`src/rtl/cpu_bus_port_pkg.sv`:
```
// Shared definitions for the CPU bus port: FSM state encoding, read/write
// constants and active-low bus signal levels.
package cpu_bus_port_pkg;

  // Bus-port FSM states, 2-bit encoding
  typedef enum logic [1:0] {
    IDLE   = 2'd0,
    REQ    = 2'd1,
    ACCESS = 2'd2,
    HOLD   = 2'd3
  } bus_state_t;

  // Access direction as carried on req_rw / bus_rw / spm_rw
  localparam logic RW_READ  = 1'b1;
  localparam logic RW_WRITE = 1'b0;

  // Levels of the active-low strobes, request and handshake lines
  localparam logic SIG_ASSERT = 1'b0;
  localparam logic SIG_NEGATE = 1'b1;

endpackage

```
`src/rtl/cpu_bus_port_tmo.sv`:
```
// Bus-wait timeout counter for the CPU bus port.
// Present only when CPU_BUS_TIMEOUT_EN is defined; otherwise this file is empty.
`ifdef CPU_BUS_TIMEOUT_EN
module cpu_bus_tmo #(
  parameter int TMO_CYC = 255
) (
  input  logic clk,
  input  logic reset,
  input  logic clear,
  input  logic enable,
  output logic expired
);

  localparam int CNT_W = $clog2(TMO_CYC + 1);
  localparam logic [CNT_W-1:0] LIMIT = CNT_W'(TMO_CYC);

  logic [CNT_W-1:0] count;

  // Count enabled wait cycles from zero, saturating at the limit
  always_ff @(posedge clk) begin
    if (reset || clear) begin
      count <= '0;
    end else if (enable && (count != LIMIT)) begin
      count <= count + 1'b1;
    end
  end

  assign expired = (count == LIMIT);

endmodule
`endif

```
`src/rtl/cpu_bus_port.sv`:
```
// CPU pipeline-stage memory port: scratch-pad hits are served combinationally,
// everything else goes through a request/grant/ready bus handshake.
// Optional feature: define CPU_BUS_TIMEOUT_EN to abort bus waits after TMO_CYC
// cycles with a one-cycle err pulse; without it err is tied low.
module cpu_bus_port #(
  parameter int                ADDR_W  = 30,
  parameter int                DATA_W  = 32,
  parameter int                TAG_W   = 3,
  parameter logic [TAG_W-1:0]  SPM_TAG = 3'b001,
  parameter int                TMO_CYC = 255
) (
  input  logic              clk,
  input  logic              reset,
  input  logic              stall,
  input  logic              flush,
  input  logic [ADDR_W-1:0] req_addr,
  input  logic              req_as_,
  input  logic              req_rw,
  input  logic [DATA_W-1:0] req_wr_data,
  output logic [DATA_W-1:0] rd_data,
  output logic              busy,
  output logic              err,
  input  logic [DATA_W-1:0] spm_rd_data,
  output logic [ADDR_W-1:0] spm_addr,
  output logic              spm_as_,
  output logic              spm_rw,
  output logic [DATA_W-1:0] spm_wr_data,
  input  logic [DATA_W-1:0] bus_rd_data,
  input  logic              bus_rdy_,
  input  logic              bus_grnt_,
  output logic              bus_req_,
  output logic [ADDR_W-1:0] bus_addr,
  output logic              bus_as_,
  output logic              bus_rw,
  output logic [DATA_W-1:0] bus_wr_data
);

  import cpu_bus_port_pkg::*;

  bus_state_t        state;
  logic [ADDR_W-1:0] addr_q;
  logic              rw_q;
  logic [DATA_W-1:0] wr_data_q;
  logic [DATA_W-1:0] rd_buf;
  logic              discard_q;

  logic new_req;
  logic spm_hit;
  logic timeout;
  logic done;
  logic drop;

  assign new_req = !reset && (req_as_ == SIG_ASSERT) && !flush;
  assign spm_hit = (req_addr[ADDR_W-1 -: TAG_W] == SPM_TAG);

`ifdef CPU_BUS_TIMEOUT_EN
  logic expired;

  cpu_bus_tmo #(
    .TMO_CYC (TMO_CYC)
  ) u_tmo (
    .clk     (clk),
    .reset   (reset),
    .clear   (state != ACCESS),
    .enable  (bus_rdy_ == SIG_NEGATE),
    .expired (expired)
  );

  assign timeout = (state == ACCESS) && (bus_rdy_ == SIG_NEGATE) && expired;
`else
  logic unused_tmo;

  assign unused_tmo = (TMO_CYC == 0);
  assign timeout    = 1'b0;
`endif

  assign done = (state == ACCESS) && ((bus_rdy_ == SIG_ASSERT) || timeout);
  assign drop = discard_q || flush;

  // Scratch-pad side simply follows the stage request
  assign spm_addr    = req_addr;
  assign spm_rw      = req_rw;
  assign spm_wr_data = req_wr_data;

  // Bus address/data carry the latched request only while a transfer is live
  assign bus_addr    = (state != IDLE) ? addr_q    : '0;
  assign bus_rw      = (state != IDLE) ? rw_q      : RW_WRITE;
  assign bus_wr_data = (state != IDLE) ? wr_data_q : '0;

  // FSM state, latched request, read buffer and flush-discard flag
  always_ff @(posedge clk) begin
    if (reset) begin
      state     <= IDLE;
      addr_q    <= '0;
      rw_q      <= RW_WRITE;
      wr_data_q <= '0;
      rd_buf    <= '0;
      discard_q <= 1'b0;
    end else begin
      case (state)
        IDLE: begin
          if (new_req && !spm_hit) begin
            addr_q    <= req_addr;
            rw_q      <= req_rw;
            wr_data_q <= req_wr_data;
            discard_q <= 1'b0;
            state     <= REQ;
          end
        end
        REQ: begin
          if (flush) begin
            state <= IDLE;
          end else if (bus_grnt_ == SIG_ASSERT) begin
            state <= ACCESS;
          end
        end
        ACCESS: begin
          if (flush) begin
            discard_q <= 1'b1;
          end
          if (done) begin
            rd_buf    <= timeout ? '0 : bus_rd_data;
            discard_q <= 1'b0;
            state     <= (!drop && stall) ? HOLD : IDLE;
          end
        end
        HOLD: begin
          if (!stall) begin
            state <= IDLE;
          end
        end
        default: state <= IDLE;
      endcase
    end
  end

  // Handshake strobes, busy/err and read data decoded from state and inputs
  always_comb begin
    bus_req_ = SIG_NEGATE;
    bus_as_  = SIG_NEGATE;
    spm_as_  = SIG_NEGATE;
    busy     = 1'b0;
    err      = 1'b0;
    rd_data  = '0;
    case (state)
      IDLE: begin
        if (new_req) begin
          if (spm_hit) begin
            spm_as_ = SIG_ASSERT;
            if (req_rw == RW_READ) begin
              rd_data = spm_rd_data;
            end
          end else begin
            bus_req_ = SIG_ASSERT;
            busy     = 1'b1;
          end
        end
      end
      REQ: begin
        bus_req_ = SIG_ASSERT;
        busy     = 1'b1;
        if (!flush && (bus_grnt_ == SIG_ASSERT)) begin
          bus_as_ = SIG_ASSERT;
        end
      end
      ACCESS: begin
        bus_req_ = SIG_ASSERT;
        busy     = !done;
        err      = timeout;
        if (done && !drop && !timeout && (rw_q == RW_READ)) begin
          rd_data = bus_rd_data;
        end
      end
      HOLD: begin
        if (rw_q == RW_READ) begin
          rd_data = rd_buf;
        end
      end
      default: begin
      end
    endcase
  end

endmodule

```
`config.mk`:
```
export PLATFORM = ihp-sg13g2
export DESIGN_NAME = cpu_bus_port
export DESIGN_NICKNAME = d
export VERILOG_FILES = /design/src/rtl/cpu_bus_port_pkg.sv /design/src/rtl/cpu_bus_port_tmo.sv /design/src/rtl/cpu_bus_port.sv
export SDC_FILE = /design/constraint.sdc
export NUM_CORES = 1
export LEC_CHECK = 0
export ABC_AREA = 1
export BUFFER_PORTS_ARGS = -buffer_cell sg13g2_buf_1
export CORE_MARGIN = 25
export CORE_UTILIZATION = 54
export CTS_BUF_LIST = sg13g2_buf_8
export DETAILED_ROUTE_END_ITERATION = 8
export PLACE_DENSITY = 0.9
export SLEW_MARGIN = 25
export SYNTH_ARGS = -nofsm -noshare
export SYNTH_HDL_FRONTEND = slang
export SYNTH_HIERARCHICAL = 1
export SYNTH_SLANG_ARGS = --single-unit
```
`constraint.sdc`:
```
create_clock -name clk -period 1.65 [get_ports clk]
set_input_delay 0.165 -clock clk [delete_from_list [all_inputs] [get_ports clk]]
set_output_delay 0.165 -clock clk [all_outputs]
set_load 0.005 [all_outputs]
```
==> results of run 1 <==
routing by layer:
metal	GRT usage, %	vias up	wire [um]
Metal3	14.0	125	10700
Metal1	-	2947	-
Metal5	0	-	0
Metal2	25.9	2380	14800
Metal4	0.0988	0	816
per-stage QoR:
stage | cells | setup WS, ns | util [%]
3_5_place_dp | 1060 | 0.254 | 66.7
4_1_cts | 1091 | 0.0380 | 69.2
6_report | 1094 | 0.169 | 69.4
2_1_floorplan | 807 | 0.675 | -
3_3_place_gp | 1060 | 0.327 | 66.7
5_1_grt | 1094 | 0.0328 | 69.4
report_power, final:
group	total (uW)	internal [uW]	switching (uW)
registers	3430	3380	46.8
logic	631	250	380
clock network	1400	777	620
total	5450	4410	1050
critical path, cell delays in order (launching register included):
cell and delay [ns]:
dfrbpq_2 0.22, nor2_2 0.11, inv_1 0.09, nor2_2 0.08, nand3_1 0.08, buf_2 0.15
buf_2 0.13, o21ai_1 0.11, buf_1 0.11
final timing paths:
path | startpoint | to | depth (start not counted)
min | req_wr_data[15] | wr_data_q[15] | 3
max reg2reg | state[1] | rd_buf[17] | 9
max | state[0] | rd_data[23] | 8
min reg2reg | rd_buf[5] | rd_buf[5] | 2
what timing repair did:
item / in CTS / in global routing
endpoints found under the hold margin: 0 / 0
setup buffers: 0 / 3
pin swaps: 0 / 2
setup endpoints to repair: 1 / 26
gates resized for setup: 1 / 4
registers in the layout, indices dropped and copies added (netlist names):
| register | cells |
|---|---|
| addr_q | 30 |
| discard_q | 1 |
| rd_buf | 32 |
| rw_q | 1 |
| state | 2 |
| wr_data_q | 32 |
kinds of logic after synthesis:
group,count (synthesis)
AOI/OAI and AO/OA,131
buffers and inverters,191
DFF,98
other,2
and+or+nand+nor,288
synth_stat cells (all sizes together):
master    n
tiehi     1
nor3     64
nor2b    62
a21oi    35
nand3     9
a22oi    32
nor2    138
nand2b    2
o21ai    64
tielo     1
dfrbpq   98
nand2    12
buf     115
and2      1
inv      76
cell usage in the layout (no fill, tap or decap):
cell type  instances
nand2_1           11
a21oi_1           35
nand2b_1           2
a22oi_1           32
tiehi             98
buf_8             22
buf_1            358
nor3_1            63
tielo              1
nand2_2            1
o21ai_1           64
buf_2              8
nand3_1            9
dfrbpq_2           1
inv_1             89
dfrbpq_1          97
nor3_2             1
nor2_1            84
and2_1             1
inv_8              1
nor2b_1           62
nor2_2            54
layout make-up:
cell class              instances  area [sq um]  share of cell area (%)
repair buffers                371          2790                    21.4
flip-flops and latches         98          4800                    36.9
multi-input cells             419          3790                    29.2
clock buffers                  17           401                    3.08
inverters                      76           426                    3.28
tie cells                      99           719                    5.52
clock inverters                14          76.2                   0.586
==> results.tsv, run 1 <==
metric	value	unit
run status	complete, but fails checks	
Starting Density	55.2	%
PwrDens	419	nW/um^2
failing checks	fanout limit	
Worst Hold Class	input pin to register	
actual slew at the worst max-slew pin	0.244	ns
ranking of synthesized cells by area	dfrbpq_1 (46%), nor2_1 (6.0%), buf_1 (5.7%), o21ai_1 (5.6%), nor2_2 (5.6%)	
DR vias/cell	4.98	
startpoint types	register	
mux share of post-synthesis cell area	0	%
CTS max path bufs	2	
setup TNS	0	ns
clk root buf	buf_8	
worst endpoint required time	1.48	ns
# port buffers	295	
Num CTS Buffers	17	
CP Capture Type	output pin	
clock sink count	98	
area grow syn2layout	25.7	%
Syn Area/Cell	14.6	sq um
final worst path period need	1.48	ns
largest net degree at the start of global routing	17	
routed wire length	26.3	mm
First-pass DRT Iterations	4	
Final Power	5450	uW
Die Ht	188	um
Synth area leader	dfrbpq_1	
DRC	0	
grt ovf	0	
# rows	36	
Worst-Skew Late Latency	0.23	ns
Max VDD drop	2.42	mV
Final Hold Fails	0	
Synth cell types	23	
synthesized flop and latch total	98	
max-fanout violation count	1	
die extent in x	188	um
fin crit share	89.7	%
main combinational cell family by area after synthesis	simple AND/OR/NAND/NOR gates	
ANT nets after route	0	
initial antenna violation count	0	
Mapped Area	10300	sq um
antenna cells	0	
CTS clock-pin slew for the worst setup and hold paths	0.03	ns
Max Slew Vio Count	0	
Crit Path Max Fanout	8	
CTS HTree Levels	4	
WS Path Type	register to output pin	
# setup viols final	0	
GR Util All Layers	9.65	%
post-synthesis xor/xnor area fraction	0	%
RSZ-0062 raised after global routing	no	
Ys Warns	3	
post-route design area	13000	sq um
Hold Buf Count CTS	0	
clk_skew	0.00834	ns
sequential fraction of the synthesis area	46.4	%
Area after DPL	12500	sq um
n_taps	0	
clock tree from TritonCTS	built	
fin nets	1216	
fmax	0.675	GHz
fraction of layout cells with a size suffix above 1	8.04	%
Slew HR	90.3	%
DR vias	5452	
WL/cell	24.1	um
number of global-route vias before repair	5336	
I/O pin count	297	
core outline area	18700	sq um
worst hold slack	0.116	ns
fill cell count	945	
r2r setup slk	0.26	ns
synthesized instance count	710	
Pleak	0.426	uW
simple-gate share of the synthesized area	24.6	%
die area	35500	sq um
Post-DP HPWL	22.6	mm
top-area cell type share of the netlist area	46.4	%
gpl congestion	0.591	
complex-gate fraction of the synthesized area	12.0	%
Worst EP arrival	1.32	ns
first-pass GRT wire length	38.8	mm
Starting DRT DRC Count	318	
max_cap viols	0	
No activity file was read; power rests on OpenSTA's default activity.
==> run 2, diff against run 1 <==
--- a/config.mk
+++ b/config.mk
@@ -7,7 +7,7 @@
 export LEC_CHECK = 0
 export ABC_AREA = 1
 export BUFFER_PORTS_ARGS = -buffer_cell sg13g2_buf_1
-export CORE_MARGIN = 25
+export CORE_MARGIN = 30
 export CORE_UTILIZATION = 54
 export CTS_BUF_LIST = sg13g2_buf_8
 export DETAILED_ROUTE_END_ITERATION = 8
==> constraint.sdc (replaced) <==
create_clock -name clk -period 1.9 [get_ports clk]
set_input_delay 0.19 -clock clk [delete_from_list [all_inputs] [get_ports clk]]
set_output_delay 0.19 -clock clk [all_outputs]
set_load 0.005 [all_outputs]
==> run 2 against run 1 <==
The flow still finishes with violations (fanout limit). Sequential share of layout area is 0.094 points higher. Global-route usage is 0.62 points lower. Critical path depth is 1 lower. Register-to-register slack better by 0.15 ns. Final area is 0.29% lower. Critical endpoint is now bus_wr_data[30]. First-iteration DRC count is 19% lower. Non-clock buffer count is 3 higher.
==> results.tsv, run 2 (synthesis results as in run 1) <==
metric	value	unit
DRC	0	
RSZ-0062 raised after global routing	no	
PwrDens	365	nW/um^2
die area	39400	sq um
CTS clock-pin slew for the worst setup and hold paths	0.03	ns
PnR worst setup slack	0.208	ns
run status	complete, but fails checks	
clock tree from TritonCTS	built	
antenna cells	0	
worst r2r src	state[0]	
setup TNS	0	ns
first-pass GRT wire length	39.4	mm
multi-input logic area	3800	sq um
fin crit share	89.1	%
internal power	3820	uW
fmax	0.591	GHz
Post-CTS Resized	0	
DR vias	5455	
core outline area	18700	sq um
CP Capture Type	output pin	
WL/cell	24.9	um
reg2reg end	wr_data_q[6]	
area grow syn2layout	25.3	%
startpoint types	register	
clk root buf	buf_8	
Worst-Skew Late Latency	0.23	ns
final worst path period need	1.69	ns
Hold Crit Start	req_addr[3]	
Placement Setup Slack	0.422	ns
Final Hold Fails	0	
Die Ht	198	um
crit path launch	state[0]	
failing checks	fanout limit	
Starting DRT DRC Count	258	
# port buffers	295	
number of global-route vias before repair	5455	
WS Path Type	register to output pin	
r2r setup slk	0.41	ns
I/O pin count	297	
cells on worst reg2reg path	8	
worst endpoint required time	1.71	ns
ANT nets after route	0	
Combinational Power Share	11.5	%
grt ovf	0	
gpl congestion	0.634	
largest registers	rd_buf (32), wr_data_q (32), addr_q (30)	
Worst Hold Class	input pin to register	
Slew HR	84.9	%
max_cap viols	0	
n_taps	0	
fraction of layout cells with a size suffix above 1	7.29	%
initial antenna violation count	0	
commonest non-fill, non-tap cells in the layout	buf_1 (368), dfrbpq_1 (98), tiehi (98)	
clock share of power	25.6	%
most common cell after layout, fill and taps aside	buf_1	
Post-DP HPWL	23.9	mm
clock sink count	98	
setup repair bufs after CTS	0	
die extent in x	198	um
Crit Path Max Fanout	8	
actual slew at the worst max-slew pin	0.380	ns
routed wire length	27.3	mm
worst setup path endpoint	bus_wr_data[30]	
Worst EP arrival	1.50	ns
# setup viols final	0	
Pleak	0.431	uW
DR vias/cell	4.97	
Switching Power	904	uW
clk_skew	0.00403	ns
sequential fraction of design power	62.9	%
Max VDD drop	5.19	mV
largest net degree at the start of global routing	17	
# rows	36	
register area	4800	sq um
Switching Share	19.1	%
Num CTS Buffers	17	
Hold Buf Count CTS	0	
fill cell count	906	
fin nets	1219	
Max Slew Vio Count	0	
max-fanout violation count	1	
GR Util All Layers	9.02	%
Starting Density	55.2	%
First-pass DRT Iterations	4	
CTS max path bufs	2	
CTS HTree Levels	4	
[run 2: changes by cell type in the layout (fill, tap and decap cells not counted), sizes merged]
cell,previous run,this run
buf,388,391
[run 2: layout make-up]
type                            instances  share of cell area, %
Clock inverter                         14                  0.588
Clock buffer                           17                   3.09
Timing Repair Buffer                  374                   21.2
Sequential cell                        98                   37.0
Tie cell                               99                   5.54
Multi-Input combinational cell        419                   29.3
Inverter                               76                   3.29
[run 2: worst min-delay path by stage]
stage                 endpoint  cells after the start
floorplan            rd_buf[0]                      2
global placement     rd_buf[7]                      2
detailed placement  rd_buf[17]                      2
CTS                  addr_q[3]                      3
global route         addr_q[3]                      3
finish               addr_q[3]                      3
[run 2: worst max-delay path: stages (launching register included)]
cell	delay, ns
dfrbpq_1	0.24
nor2_2	0.16
buf_1	0.18
buf_1	0.17
buf_1	0.19
buf_1	0.18
nor2b_1	0.07
buf_1	0.08
[run 2: power groups by stage]
stage                     Sequential (uW)  Clock (uW)  Combinational, uW
after floorplan                      2980           0                392
after global placement               3000           0                529
after detailed placement             3000           0                543
after CTS                            2970        1230                545
after global routing                 2980        1300                613
final                                2970        1210                545
[run 2: routing by layer]
layer   vias up  track usage, %  routed length [um]
Metal4        0          0.0676                 620
Metal1     2956               -                   -
Metal2     2388            23.2               14900
Metal5        -               0                   0
Metal3      111            13.8               11800
[run 2: stage by stage]
stage | area (sq um) | instances | utilization (%) | hold slack, ns | total power, uW
after CTS | 13000 | 1097 | 69.2 | 0.127 | 4750
after floorplan | 11100 | 807 | - | 0.267 | 3380
final | 13000 | 1097 | 69.2 | 0.145 | 4730
after detailed placement | 12500 | 1066 | 66.6 | 0.282 | 3540
after global routing | 13000 | 1097 | 69.2 | 0.120 | 4890
after global placement | 12500 | 1066 | 66.6 | 0.277 | 3530
